--- src/rtl/fp16_pkg.sv ---
// Shared binary16 definitions for the half-precision add/sub sequencer:
// constants, flag indices, FSM states and the operand unpack helper.
package fp16_pkg;

  localparam int          EXP_BIAS = 15;
  localparam int          EXP_MAX  = 31;
  localparam logic [15:0] QNAN     = 16'h7E00;
  localparam logic [15:0] POS_INF  = 16'h7C00;

  localparam int FLAG_NV = 4;
  localparam int FLAG_DZ = 3;
  localparam int FLAG_UF = 2;
  localparam int FLAG_OF = 1;
  localparam int FLAG_NX = 0;

  typedef enum logic [2:0] {
    S_IDLE  = 3'd0,
    S_ALIGN = 3'd1,
    S_MAG   = 3'd2,
    S_NORM  = 3'd3,
    S_ROUND = 3'd4,
    S_DONE  = 3'd5
  } state_e;

  typedef struct packed {
    logic        sign;
    logic [4:0]  exp;
    logic [10:0] mant;
    logic        is_nan;
    logic        is_snan;
    logic        is_inf;
    logic        is_zero;
  } fp16_unpacked_t;

  // Subnormals are presented with exponent 1 and hidden bit 0 so both
  // operands share one alignment rule; flip applies the subtract sign.
  function automatic fp16_unpacked_t fp16_unpack(input logic [15:0] v, input logic flip);
    fp16_unpacked_t u;
    u.sign    = v[15] ^ flip;
    u.exp     = (v[14:10] == 5'd0) ? 5'd1 : v[14:10];
    u.mant    = {(v[14:10] != 5'd0), v[9:0]};
    u.is_nan  = (v[14:10] == 5'(EXP_MAX)) && (v[9:0] != 10'd0);
    u.is_snan = u.is_nan && !v[9];
    u.is_inf  = (v[14:10] == 5'(EXP_MAX)) && (v[9:0] == 10'd0);
    u.is_zero = (v[14:0] == 15'd0);
    return u;
  endfunction

endpackage

--- src/rtl/half_lzc_shift.sv ---
// Normalizes a 15-bit magnitude so its MSB lands on bit 13, limiting the
// left shift so the exponent never drops below 1 (subnormal floor).
module half_lzc_shift (
  input  logic [14:0] val_i,
  input  logic [5:0]  exp_i,
  output logic [13:0] val_o,
  output logic [5:0]  exp_o
);

  logic [3:0] lz;
  logic [3:0] want;
  logic [5:0] room;
  logic [3:0] shamt;

  always_comb begin
    lz = 4'd15;
    for (int i = 0; i < 15; i++) begin
      if (val_i[i]) lz = 4'(14 - i);
    end
    want  = (lz == 4'd0) ? 4'd0 : lz - 4'd1;
    room  = exp_i - 6'd1;
    shamt = (room > {2'b00, want}) ? want : room[3:0];
    val_o = 14'(val_i << shamt);
    exp_o = exp_i - {2'b00, shamt};
  end

endmodule

--- src/rtl/half_addsub_seq.sv ---
// Multi-cycle binary16 add/sub: one shared datapath stepped through
// align, magnitude add/sub, normalize and round/pack, result held until taken.
module half_addsub_seq
  import fp16_pkg::*;
#(
  parameter bit FAST_SPECIAL = 1'b1,
  parameter bit FTZ          = 1'b0
) (
  input  logic        CLK,
  input  logic        RST_N,
  input  logic        IN_VALID,
  output logic        IN_READY,
  input  logic [15:0] IN_A,
  input  logic [15:0] IN_B,
  input  logic        IN_OP,
  output logic        OUT_VALID,
  input  logic        OUT_READY,
  output logic [15:0] Q,
  output logic [4:0]  FLAGS,
  output logic        BUSY,
  output state_e      DBG_STATE
);

  // Handshake: a transfer happens on any rising edge where valid and ready
  // are both high; ready never depends on valid, and a held valid keeps its data.

  state_e      state_q, state_d;
  logic [15:0] a_q, a_d, b_q, b_d;
  logic        op_q, op_d;
  logic        sign_q, sign_d;
  logic [4:0]  exp_q, exp_d;
  logic [13:0] big_q, big_d, small_q, small_d;
  logic        sub_q, sub_d;
  logic [14:0] sum_q, sum_d;
  logic [13:0] nm_q, nm_d;
  logic [5:0]  nexp_q, nexp_d;
  logic [15:0] q_q, q_d;
  logic [4:0]  flags_q, flags_d;

  fp16_unpacked_t ua, ub;
  logic [15:0] sp_a, sp_b;
  logic        sp_op, sp_hit;
  logic [15:0] sp_q;
  logic [4:0]  sp_flags;

  // Special-operand decode looks at the live inputs while idle (fast bypass)
  // and at the captured operands once an operation is in flight.
  always_comb begin
    sp_a     = (state_q == S_IDLE) ? IN_A  : a_q;
    sp_b     = (state_q == S_IDLE) ? IN_B  : b_q;
    sp_op    = (state_q == S_IDLE) ? IN_OP : op_q;
    ua       = fp16_unpack(sp_a, 1'b0);
    ub       = fp16_unpack(sp_b, sp_op);
    sp_hit   = ua.is_nan | ub.is_nan | ua.is_inf | ub.is_inf | ua.is_zero | ub.is_zero;
    sp_q     = 16'h0000;
    sp_flags = 5'b00000;
    if (ua.is_nan || ub.is_nan) begin
      sp_q              = QNAN;
      sp_flags[FLAG_NV] = ua.is_snan | ub.is_snan;
    end else if (ua.is_inf && ub.is_inf) begin
      if (ua.sign != ub.sign) begin
        sp_q              = QNAN;
        sp_flags[FLAG_NV] = 1'b1;
      end else begin
        sp_q = POS_INF | {ua.sign, 15'd0};
      end
    end else if (ua.is_inf) begin
      sp_q = POS_INF | {ua.sign, 15'd0};
    end else if (ub.is_inf) begin
      sp_q = POS_INF | {ub.sign, 15'd0};
    end else if (ua.is_zero && ub.is_zero) begin
      sp_q = {ua.sign & ub.sign, 15'd0};
    end else if (ua.is_zero) begin
      sp_q = {ub.sign, sp_b[14:0]};
    end else begin
      sp_q = {ua.sign, sp_a[14:0]};
    end
  end

  logic        a_big;
  logic        big_sign;
  logic [4:0]  big_exp, sml_exp, diff;
  logic [10:0] big_mant, sml_mant;
  logic [13:0] sfield, shifted, lost, aligned;

  always_comb begin
    a_big    = {ua.exp, ua.mant} >= {ub.exp, ub.mant};
    big_sign = a_big ? ua.sign : ub.sign;
    big_exp  = a_big ? ua.exp  : ub.exp;
    big_mant = a_big ? ua.mant : ub.mant;
    sml_exp  = a_big ? ub.exp  : ua.exp;
    sml_mant = a_big ? ub.mant : ua.mant;
    diff     = big_exp - sml_exp;
    sfield   = {sml_mant, 3'b000};
    shifted  = sfield >> diff;
    lost     = sfield & ~(14'h3FFF << diff);
    if (diff >= 5'd14) aligned = {13'd0, |sml_mant};
    else               aligned = {shifted[13:1], shifted[0] | (|lost)};
  end

  logic [13:0] lz_val;
  logic [5:0]  lz_exp;

  half_lzc_shift u_lzc (
    .val_i (sum_q),
    .exp_i ({1'b0, exp_q}),
    .val_o (lz_val),
    .exp_o (lz_exp)
  );

  logic [10:0] rm, rmant;
  logic        g, r, s, rnd_up, nx, tiny;
  logic [11:0] rsum;
  logic [5:0]  rexp;
  logic [15:0] rq;
  logic [4:0]  rflags;

  always_comb begin
    rm     = nm_q[13:3];
    g      = nm_q[2];
    r      = nm_q[1];
    s      = nm_q[0];
    rnd_up = g & (r | s | rm[0]);
    rsum   = {1'b0, rm} + {11'd0, rnd_up};
    rmant  = rsum[11] ? rsum[11:1] : rsum[10:0];
    rexp   = rsum[11] ? nexp_q + 6'd1 : nexp_q;
    nx     = g | r | s;
    tiny   = ~nm_q[13];
    rq     = {sign_q, (rmant[10] ? rexp[4:0] : 5'd0), rmant[9:0]};
    rflags = 5'b00000;
    rflags[FLAG_NX] = nx;
    rflags[FLAG_UF] = tiny & nx;
    if (FTZ && !rmant[10]) begin
      rq              = {sign_q, 15'd0};
      rflags[FLAG_UF] = 1'b1;
      rflags[FLAG_NX] = 1'b1;
    end
    if (rexp >= 6'(EXP_MAX)) begin
      rq              = POS_INF | {sign_q, 15'd0};
      rflags          = 5'b00000;
      rflags[FLAG_OF] = 1'b1;
      rflags[FLAG_NX] = 1'b1;
    end
    // Exact cancellation always yields +0, whatever the operand signs.
    if (nm_q == 14'd0) begin
      rq     = 16'h0000;
      rflags = 5'b00000;
    end
  end

  always_comb begin
    state_d = state_q;
    a_d     = a_q;
    b_d     = b_q;
    op_d    = op_q;
    sign_d  = sign_q;
    exp_d   = exp_q;
    big_d   = big_q;
    small_d = small_q;
    sub_d   = sub_q;
    sum_d   = sum_q;
    nm_d    = nm_q;
    nexp_d  = nexp_q;
    q_d     = q_q;
    flags_d = flags_q;
    case (state_q)
      S_IDLE: begin
        if (IN_VALID) begin
          a_d  = IN_A;
          b_d  = IN_B;
          op_d = IN_OP;
          if (FAST_SPECIAL && sp_hit) begin
            q_d     = sp_q;
            flags_d = sp_flags;
            state_d = S_DONE;
          end else begin
            state_d = S_ALIGN;
          end
        end
      end
      S_ALIGN: begin
        sign_d  = big_sign;
        exp_d   = big_exp;
        big_d   = {big_mant, 3'b000};
        small_d = aligned;
        sub_d   = ua.sign ^ ub.sign;
        state_d = S_MAG;
      end
      S_MAG: begin
        sum_d   = sub_q ? ({1'b0, big_q} - {1'b0, small_q}) : ({1'b0, big_q} + {1'b0, small_q});
        state_d = S_NORM;
      end
      S_NORM: begin
        if (sum_q[14]) begin
          nm_d   = {sum_q[14:2], sum_q[1] | sum_q[0]};
          nexp_d = {1'b0, exp_q} + 6'd1;
        end else begin
          nm_d   = lz_val;
          nexp_d = lz_exp;
        end
        state_d = S_ROUND;
      end
      S_ROUND: begin
        q_d     = sp_hit ? sp_q     : rq;
        flags_d = sp_hit ? sp_flags : rflags;
        state_d = S_DONE;
      end
      S_DONE: begin
        if (OUT_READY) state_d = S_IDLE;
      end
      default: state_d = S_IDLE;
    endcase
    flags_d[FLAG_DZ] = 1'b0;
  end

  always_ff @(posedge CLK or negedge RST_N) begin
    if (!RST_N) begin
      state_q <= S_IDLE;
      a_q     <= '0;
      b_q     <= '0;
      op_q    <= 1'b0;
      sign_q  <= 1'b0;
      exp_q   <= '0;
      big_q   <= '0;
      small_q <= '0;
      sub_q   <= 1'b0;
      sum_q   <= '0;
      nm_q    <= '0;
      nexp_q  <= '0;
      q_q     <= '0;
      flags_q <= '0;
    end else begin
      state_q <= state_d;
      a_q     <= a_d;
      b_q     <= b_d;
      op_q    <= op_d;
      sign_q  <= sign_d;
      exp_q   <= exp_d;
      big_q   <= big_d;
      small_q <= small_d;
      sub_q   <= sub_d;
      sum_q   <= sum_d;
      nm_q    <= nm_d;
      nexp_q  <= nexp_d;
      q_q     <= q_d;
      flags_q <= flags_d;
    end
  end

  assign IN_READY  = (state_q == S_IDLE);
  assign OUT_VALID = (state_q == S_DONE);
  assign BUSY      = (state_q != S_IDLE);
  assign Q         = q_q;
  assign FLAGS     = flags_q;
  assign DBG_STATE = state_q;

endmodule

--- config.mk ---
export PLATFORM = asap7
export DESIGN_NAME = half_addsub_seq
export DESIGN_NICKNAME = d
export VERILOG_FILES = /design/src/rtl/fp16_pkg.sv /design/src/rtl/half_lzc_shift.sv /design/src/rtl/half_addsub_seq.sv
export SDC_FILE = /design/constraint.sdc
export NUM_CORES = 1
export LEC_CHECK = 0
export BUFFER_PORTS_ARGS = -buffer_cell BUFx3_ASAP7_75t_R
export CAP_MARGIN = 25
export CORE_MARGIN = 1
export CORE_UTILIZATION = 60
export CORNER = WC
export CTS_BUF_LIST = BUFx4_ASAP7_75t_R BUFx8_ASAP7_75t_R
export CTS_CLUSTER_DIAMETER = 25
export CTS_CLUSTER_SIZE = 28
export DETAILED_ROUTE_END_ITERATION = 7
export GPL_ROUTABILITY_DRIVEN = 0
export PLACE_DENSITY = 0.86
export SYNTH_ARGS = -nofsm -noshare
export SYNTH_HDL_FRONTEND = slang
export SYNTH_HIERARCHICAL = 1
export SYNTH_MINIMUM_KEEP_SIZE = 0
export SYNTH_SLANG_ARGS = --single-unit
--- constraint.sdc ---
# times in ps, capacitances in fF
create_clock -name CLK -period 1230 [get_ports CLK]
set_input_delay 246 -clock CLK [delete_from_list [all_inputs] [get_ports CLK]]
set_output_delay 246 -clock CLK [all_outputs]
set_load 3 [all_outputs]
### Yosys cells after proc, flatten, opt, wreduce, memory -nomap -nowiden

Index checks and enable logic that the tools add are counted.
Widths: inputs -> output; s select.

| cells by class | value |
|---|---|
| $add $sub $neg | 9 |
| order comparisons | 4 |
| equal/unequal tests | 11 |
| shift operators | 3 |
| mux-type cells | 60 |
| bitwise logic cells | 20 |
| reductions and logical operators | 31 |

Operators by type and width:

| kind | count |
|---|---|
| $mux 16 | 13 |
| $mux 5 | 9 |
| $mux 4 | 10 |
| $mux 11 | 3 |
| $pmux 16 s2 | 1 |
| $logic_not 15->1 | 2 |
| $mux 15 | 2 |
| $mux 14 | 2 |
| $mux 3 | 8 |
| $logic_not 10->1 | 2 |
| $reduce_bool 10->1 | 2 |
| $pmux 3 s6 | 1 |
| $ge 16x16->1 | 1 |
| $add 14x14->15 | 1 |
| $shl 15x4->14 | 1 |
| $sub 14x14->15 | 1 |
| $and 14x14->14 | 1 |
| $logic_not 14->1 | 1 |
| $not 14->14 | 1 |
| $reduce_or 14->1 | 1 |
| $shl 14x5->14 const A | 1 |
| $shr 14x5->14 | 1 |
| $add 11x1->12 | 1 |
| $mux 6 | 2 |
| other kinds (35) | 70 |

| word-level totals | value |
|---|---|
| register bits after elaboration | 123 |
| logic and storage cells | 152 |

### Depth between registers and ports, before layout

Gate-level depths: netlist (run 1).

| depth | value |
|---|---|
| depth after elaboration | 21 |
| gate-level depth with buffers | 21 |
| mapped depth without buffers | 20 |

### Hierarchy

The synthesis (run 1) kept the hierarchy.

Modules (own cells, without submodules):

| module | times used | cells an instance | area each (µm²) | seq. area each (µm²) |
|---|---|---|---|---|
| half_addsub_seq | 1 | 1107 | 141.674 | 46.627 |
| half_lzc_shift | 1 | 212 | 23.620 | 0.000 |

### Worst setup path before layout (run 1)

Ideal clock, no wire load.

| path | value |
|---|---|
| path type | reg2reg |
| start point | register sum_q[14] |
| end point | register nexp_q[4] |
| library setup time | 38.1 ps |
| arrival | 1046.0 ps |
| path slack | 145.9 ps |
| cell stages (with the launch flop) | 22 |
| buffers on the path | 3 |
| period minus slack after synthesis | 1084.1 ps |
| cells stage by stage | DFFASRHQNx1 -> BUFx2 -> INVx1 -> BUFx6f -> OR4x1 -> OR5x1 -> XNOR2x1 -> OA31x2 -> AO222x2 -> AO22x2 -> OR2x2 -> AO21x1 -> INVx2 -> BUFx3 -> FAx1 -> OA211x2 -> OR3x1 -> AO21x1 -> XNOR2x2 -> NAND2x1 -> OA211x2 -> AOI21x1 |

| on the way | value |
|---|---|
| word-level cells in the longest chain between the ends | 7 |
| elaborated cells between the ends (all ways) | 8 |

Ends and longest elaborated chain:

| item | RTL line | text |
|---|---|---|
| start, declared | half_addsub_seq.sv:34 | `logic [14:0] sum_q, sum_d;` |
| start signal, assigned | half_addsub_seq.sv:242 | `sum_q <= sum_d;` |
| $mux 4 * | half_lzc_shift.sv:18 | `if (val_i[i]) lz = 4'(14 - i);` |
| $sub 4x1->4 or $logic_not 4->1 (tied branches) | half_lzc_shift.sv:20 | `want = (lz == 4'd0) ? 4'd0 : lz - 4'd1;` |
| $mux 4 * | half_lzc_shift.sv:20 |  |
| $gt 6x4->1 | half_lzc_shift.sv:22 | `shamt = (room > {2'b00, want}) ? want : room[3:0];` |
| $mux 4 * | half_lzc_shift.sv:22 |  |
| $sub 5x4->6 * | half_lzc_shift.sv:24 | `exp_o = exp_i - {2'b00, shamt};` |
| named net lz_exp[4] | half_addsub_seq.sv:102 | `logic [5:0] lz_exp;` |
| $mux 6 * | half_addsub_seq.sv:194 | `if (sum_q[14]) begin` |
| end signal, assigned | half_addsub_seq.sv:244 | `nexp_q <= nexp_d;` |
| end, declared | half_addsub_seq.sv:36 | `logic [5:0] nexp_q, nexp_d;` |

Mark *: on every way through the listed nets, which the timed path passes. The rest lies on a longest branch.
A chain may end at the register's enable or synchronous reset.

### Worst setup path after layout (run 1)

| path | value |
|---|---|
| start point | register sum_q[9] |
| end point | register nm_q[12] |

| on the way | value |
|---|---|
| word-level cells in the longest chain between the ends | 12 |
| elaborated cells between the ends (all ways) | 13 |

Ends and longest elaborated chain:

| item | RTL line | text |
|---|---|---|
| $mux 4 (6 in series) | half_lzc_shift.sv:18 |  |
| $sub 4x1->4 or $logic_not 4->1 (tied branches) | half_lzc_shift.sv:20 |  |
| $mux 4 | half_lzc_shift.sv:20 |  |
| $gt 6x4->1 | half_lzc_shift.sv:22 |  |
| $mux 4 | half_lzc_shift.sv:22 |  |
| $shl 15x4->14 * | half_lzc_shift.sv:23 | `val_o = 14'(val_i << shamt);` |
| named net lz_val[12] | half_addsub_seq.sv:101 | `logic [13:0] lz_val;` |
| $mux 14 * | half_addsub_seq.sv:194 |  |
| end signal, assigned | half_addsub_seq.sv:243 | `nm_q <= nm_d;` |
| end, declared | half_addsub_seq.sv:35 | `logic [13:0] nm_q, nm_d;` |

Marks and branches as above.

==> results of run 1 <==
cell families after synthesis:
family	Yosys count	share of synthesized area
xor gates and xnor gates	57	0.0554
buffers and inverters	228	0.0809
and+or+nand+nor	385	0.214
AOI/OAI and AO/OA	492	0.339
adders and majority gates	32	0.0280
DFF	123	0.282
other	2	0.000529
layer usage:
layer,vias to the layer above,global-route usage,wire [um]
M2,7008,0.285,1120
M4,97,0.0350,503
M7,-,0,0
M1,4799,-,-
M5,5,0.0302,95
M6,0,0,4
M3,1040,0.275,1930
stage by stage:
step | cells | hold slack (ps)
after floorplan | 1444 | 80.4
after global placement | 1550 | 83.4
after detailed placement | 1550 | 84.1
after CTS | 1582 | 84.0
after global routing | 1582 | 87.1
final | 1582 | 83.0
cells in the final DEF (no fill, tap or decap), drive strengths merged, types with 19 or more instances in the layout:
cell type / instances
OA21: 69
OR2: 40
AO32: 21
AND2: 50
MAJ: 26
AO221: 22
OR3: 45
AO21: 184
AND4: 29
TIEHI: 123
XNOR2: 42
OAI21: 19
DFFASRHQN: 123
INV: 144
NAND2: 70
AND3: 36
AO211: 22
NOR2: 82
BUF: 98
OA211: 66
AOI21: 48
final timing paths:
path                                            from                     to  cells past startpoint
worst max-delay path            sum_q[9]$_DFFE_PN0P_   nm_q[12]$_DFFE_PN0P_                     16
worst min-delay path               Q[14]$_DFFE_PN0P_      Q[14]$_DFFE_PN0P_                      1
worst max register to register  sum_q[9]$_DFFE_PN0P_   nm_q[12]$_DFFE_PN0P_                     16
worst min register to register     Q[14]$_DFFE_PN0P_      Q[14]$_DFFE_PN0P_                      1
max in group asynchronous                      RST_N    b_q[11]$_DFFE_PN0P_                      2
min in group asynchronous                      RST_N  sum_q[10]$_DFFE_PN0P_                      1
state kept, by name (all words and copies together), names as in the netlist:
signal     flops
FLAGS          4
big_q         11
sign_q         1
sum_q         15
sub_q          1
small_q       14
nm_q          14
exp_q          5
a_q           16
op_q           1
b_q           16
nexp_q         6
Q             16
DBG_STATE      3
area by class of cell:
class                      count  area (um2)  share of cell area
tap                          122        3.56              0.0199
sequential                   123        46.6               0.261
clock inverter                13        1.76             0.00988
tie                          127        5.55              0.0311
timing repair buffer          79        6.75              0.0378
clock buffer                  19        3.18              0.0178
multi-input combinational    966         105               0.589
inverter                     133        5.89              0.0330
==> impl_metrics.py, run 1 <==
metrics = {
    "flow_run": {
        "cap_viol_max_count": 0,
    },
    "drt": {
        "drt_iter0_drc": 532,
        "drc": 0,
        "wl_mm": 3.66,
        "via_per_inst": 8.19,
        "ant_nets": 0,
        "wire_per_inst_um": 2.31,
        "via_count": 12900,
        "drt_first_pass_iters": 4,
    },
    "yosys": {
        "ys_ff_latch": 123,
        "syn_area_um2": 165,
        "synth_commonest_cells": "AO21x1, INVx1, DFFASRHQNx1",
        "synth_top_area_frac": 0.282,
        "synth_flop_cell": "DFFASRHQNx1",
        "syn_inst": 1319,
        "synth_most_common_cell": "AO21x1",
        "avgSynthCellArea_um2": 0.125,
        "yosysSeqAreaShare": 0.282,
        "synth_cell_type_count": 48,
        "yosys_warnings": 33,
        "ys_async_sr_fraction": 1.00,
        "synthTopCellsByArea": "DFFASRHQNx1, AO21x1, OA211x2",
        "yosysTopAreaCell": "DFFASRHQNx1",
    },
    "grt": {
        "track_usage": 0.128,
        "grt_max_degree": 75,
        "grt_pass1_wl_mm": 5.78,
        "first_global_vias": 11500,
        "overflow": 0,
    },
    "sta": {
        "drv_slew": 0,
        "min_period_over_period": 0.953,
        "final-hold-violation-count": 0,
        "worst_clock_skew_ps": 9.82,
        "fin_setup_tns_ps": 0,
        "period_needed_ps": 1172,
        "timing.fmax_mhz": 853,
        "maxSlewHeadroom": 0.106,
        "finalWorstSetupSlack_ps": 57.9,
        "rsz0062_at_grt": "no",
        "setup_violations": 0,
        "max_slew.worst_pin.slew_ps": 286,
    },
    "critical_path": {
        "path_class": "reg -> reg",
        "crit_buf_inv": 1,
        "crit_family": "compound AO/OA/AOI/OAI gates",
        "crit_path_cell_trace": "INVx1 -> NOR2x1 -> OA211x2 -> NOR3x1 -> AND4x1 -> AND3x1 -> OR4x1 -> AO21x1 -> AOI211x1 -> NOR2x1 -> AOI211x1 -> OAI22x1 -> AO221x1 -> NAND2x1 -> OA211x2 -> AOI21x1",
        "critPathRequiredTime_ps": 1309,
        "slowest_delay_ps": 177,
        "end_kind": "register",
        "start_kind": "register",
        "crit_slowest_cell": "NOR2x1",
        "r2r_slack_ps": 58,
        "cp_max_fo": 22,
        "cp.arrival_ps": 1251,
    },
    "clock_network": {
        "cts.clk_slew.worst_paths_ps": 28,
        "cts_buffers": 17,
        "hold_buffers": 0,
        "clock_latency_ps": 119,
        "cts_setup_buffers": 0,
        "cts_tree": "done",
        "cts_resized": 0,
        "clock-root-buffer": "BUFx4",
        "cts_sinks": 123,
        "htree_levels": 4,
        "clockBufferDepth": 2,
    },
    "final_layout": {
        "design_area_um2": 179,
        "area_delta_synth_final_pct": 8.01,
        "n_antenna_cell": 0,
        "fillers": 1335,
        "fin_nets": 1490,
        "fin_util": 0.656,
        "drive_above_1_share": 0.312,
    },
    "floorplanning": {
        "initial_core_util": 0.607,
        "rows": 61,
        "die-area_um2": 346,
        "die_height_um": 18.6,
        "core-area_um2": 272,
        "die_x_um": 18.6,
        "num_io_pins": 64,
    },
    "place": {
        "dp_hpwl_mm": 2.73,
        "placed_area_um2": 174,
        "numPortBuffers": 62,
        "dp_worst_setup_slack_ps": 85.9,
    },
    "hold_path": {
        "holdCritPathClass": "reg -> reg",
    },
    "outcome": {
        "outcome": "completed",
    },
}
Power of run 1 is left out: the tool's default activity adds up to more than one toggle a clock period on the data nets, which glitch-free logic cannot reach.
==> run 2, diff against run 1 <==
--- a/config.mk
+++ b/config.mk
@@ -5,6 +5,7 @@
 export SDC_FILE = /design/constraint.sdc
 export NUM_CORES = 1
 export LEC_CHECK = 0
+export ABC_AREA = 1
 export BUFFER_PORTS_ARGS = -buffer_cell BUFx3_ASAP7_75t_R
 export CAP_MARGIN = 25
 export CORE_MARGIN = 1
==> impl_metrics.py, run 2 <==
metrics = {
    "drt": {
        "drt_iter0_drc": 263,
        "drc": 0,
        "via_count": 13500,
        "ant_nets": 0,
        "wire_per_inst_um": 2.07,
        "drt_first_pass_iters": 4,
        "wl_mm": 3.75,
        "via_per_inst": 7.44,
    },
    "sta": {
        "fin_setup_tns_ps": 0,
        "worst_clock_skew_ps": 9.95,
        "maxSlewHeadroom": 0.171,
        "drv_slew": 0,
        "hold_ws_ps": 83.8,
        "setup_violations": 0,
        "timing.fmax_mhz": 880,
        "period_needed_ps": 1136,
        "rsz0062_at_grt": "no",
        "finalWorstSetupSlack_ps": 94.0,
        "min_period_over_period": 0.924,
        "max_slew.worst_pin.slew_ps": 265,
        "final-hold-violation-count": 0,
    },
    "grt": {
        "m4_usage": 0.0304,
        "track_usage": 0.126,
        "first_global_vias": 12300,
        "overflow": 0,
        "grt_max_degree": 68,
        "use_m3": 0.273,
        "grt_pass1_wl_mm": 6.01,
        "top_usage_layer": "M2",
        "m2_usage": 0.275,
    },
    "floorplanning": {
        "num_io_pins": 64,
        "core-area_um2": 293,
        "initial_core_util": 0.610,
        "die_height_um": 19.3,
        "die_x_um": 19.3,
        "die-area_um2": 371,
        "rows": 63,
    },
    "yosys": {
        "synth_most_common_cell": "INVx1",
        "syn_area_um2": 179,
        "ys_ff_latch": 123,
        "synth_cell_type_count": 47,
        "synthTopCellsByArea": "DFFASRHQNx1, OAI21x1, NAND2x1",
        "ys_async_sr_fraction": 1.00,
        "synth_commonest_cells": "INVx1, NAND2x1, OAI21x1",
        "syn_inst": 1519,
        "yosysSeqAreaShare": 0.261,
        "yosys_warnings": 33,
        "synth_flop_cell": "DFFASRHQNx1",
        "avgSynthCellArea_um2": 0.118,
        "yosysTopAreaCell": "DFFASRHQNx1",
        "synth_top_area_frac": 0.261,
    },
    "clock_network": {
        "htree_levels": 4,
        "cts_sinks": 123,
        "clockBufferDepth": 2,
        "cts_setup_buffers": 0,
        "cts_resized": 0,
        "clock_latency_ps": 119,
        "cts_buffers": 17,
        "cts.clk_slew.worst_paths_ps": 28,
        "clock-root-buffer": "BUFx4",
        "hold_buffers": 0,
        "cts_tree": "done",
    },
    "final_layout": {
        "fin_nets": 1719,
        "area_delta_synth_final_pct": 8.37,
        "drive_above_1_share": 0.201,
        "mostFrequentLayoutCells": "INVx1, NAND2x1, OAI21x1",
        "n_antenna_cell": 0,
        "layout_commonest_cell": "INVx1",
    },
    "place": {
        "numPortBuffers": 62,
        "dp_hpwl_mm": 2.99,
        "dp_worst_setup_slack_ps": 126,
    },
    "critical_path": {
        "start_kind": "register",
        "cp.arrival_ps": 1212,
        "r2r.worst_path.cells": 19,
        "path_class": "reg -> reg",
        "cp_max_fo": 19,
        "end_kind": "register",
        "critPathRequiredTime_ps": 1306,
    },
    "hold_path": {
        "whs_path_depth": 1,
        "holdCritPathClass": "reg -> reg",
    },
    "outcome": {
        "outcome": "completed",
    },
    "flow_run": {
        "cap_viol_max_count": 0,
    },
}
-- run 2: cell count changes after synthesis, sizes merged, moves of 37 or more --
cell | previous run | this run
AO21 | 184 | 143
AOI21 | 48 | 93
INV | 133 | 234
NAND2 | 70 | 204
NOR2 | 82 | 152
OA211 | 66 | 21
OAI21 | 19 | 173
OR2 | 40 | 3
-- run 2: cell type report --
class | count | area, um2
tie | 125 | 5.47
fill | 1477 | 99.2
sequential | 123 | 46.6
timing repair buffer | 80 | 7.01
clock buffer | 21 | 3.53
inverter | 234 | 10.5
clock inverter | 11 | 1.25
multi-input combinational | 1095 | 116
tap | 126 | 3.67
-- run 2: kinds of logic (layout without fill, tap and decap cells) --
logic type | after synthesis | in the layout | share of synthesized area
XOR/XNOR | 60 | 60 | 0.0540
adder cells (fa/ha/maj) | 13 | 13 | 0.0120
other | 2 | 125 | 0.000489
buffers and inverters | 299 | 346 | 0.0917
AND/OR/NAND/NOR | 486 | 486 | 0.255
flip-flops | 123 | 123 | 0.261
AO/OA/AOI/OAI | 536 | 536 | 0.326
-- run 2: layer usage --
metal / part of all wire / wire length (um)
M2: 0.32 / 1190
M3: 0.54 / 2010
M4: 0.12 / 444
M5: 0.027 / 102
M6: 0.00027 / 1
M7: 0 / 0
-- run 2: worst max-delay path, cell delays in order (launching register included) --
cell,delay (ps)
DFFASRHQNx1,149
INVx3,82
BUFx6f,63
OAI21x1,29
OAI21x1,68
NAND3x1,54
NOR2x1,56
XOR2x2,74
NAND3x1,19
OAI21x1,74
NOR2x1,119
NAND2x1,48
OAI21x1,37
NAND2x1,34
OAI21x1,28
NAND2x1,23
OA21x2,39
INVx1,19
OA21x2,40
OAI22x1,21
-- run 2: stage by stage --
stage,instances,area (um2),util
finish,1815,194,0.661
global route,1815,194,0.661
CTS,1815,194,0.661
detailed placement,1783,189,0.645
global placement,1783,189,0.645
floorplan,1642,184,-
-- run 2: path summary, 6_finish.rpt --
| check | start | end | slack, ps |
|---|---|---|---|
| max | DBG_STATE[2]$_DFFE_PN0P_ | small_q[7]$_DFFE_PN0P_ | 94 |
| min | Q[12]$_DFFE_PN0P_ | Q[12]$_DFFE_PN0P_ | 84 |
| max reg2reg | DBG_STATE[2]$_DFFE_PN0P_ | small_q[7]$_DFFE_PN0P_ | 94 |
| min reg2reg | Q[12]$_DFFE_PN0P_ | Q[12]$_DFFE_PN0P_ | 84 |
| max in group asynchronous | RST_N | nexp_q[1]$_DFFE_PN0P_ | 860 |
| min in group asynchronous | RST_N | b_q[11]$_DFFE_PN0P_ | 150 |
Power of run 2 is left out for the same reason.
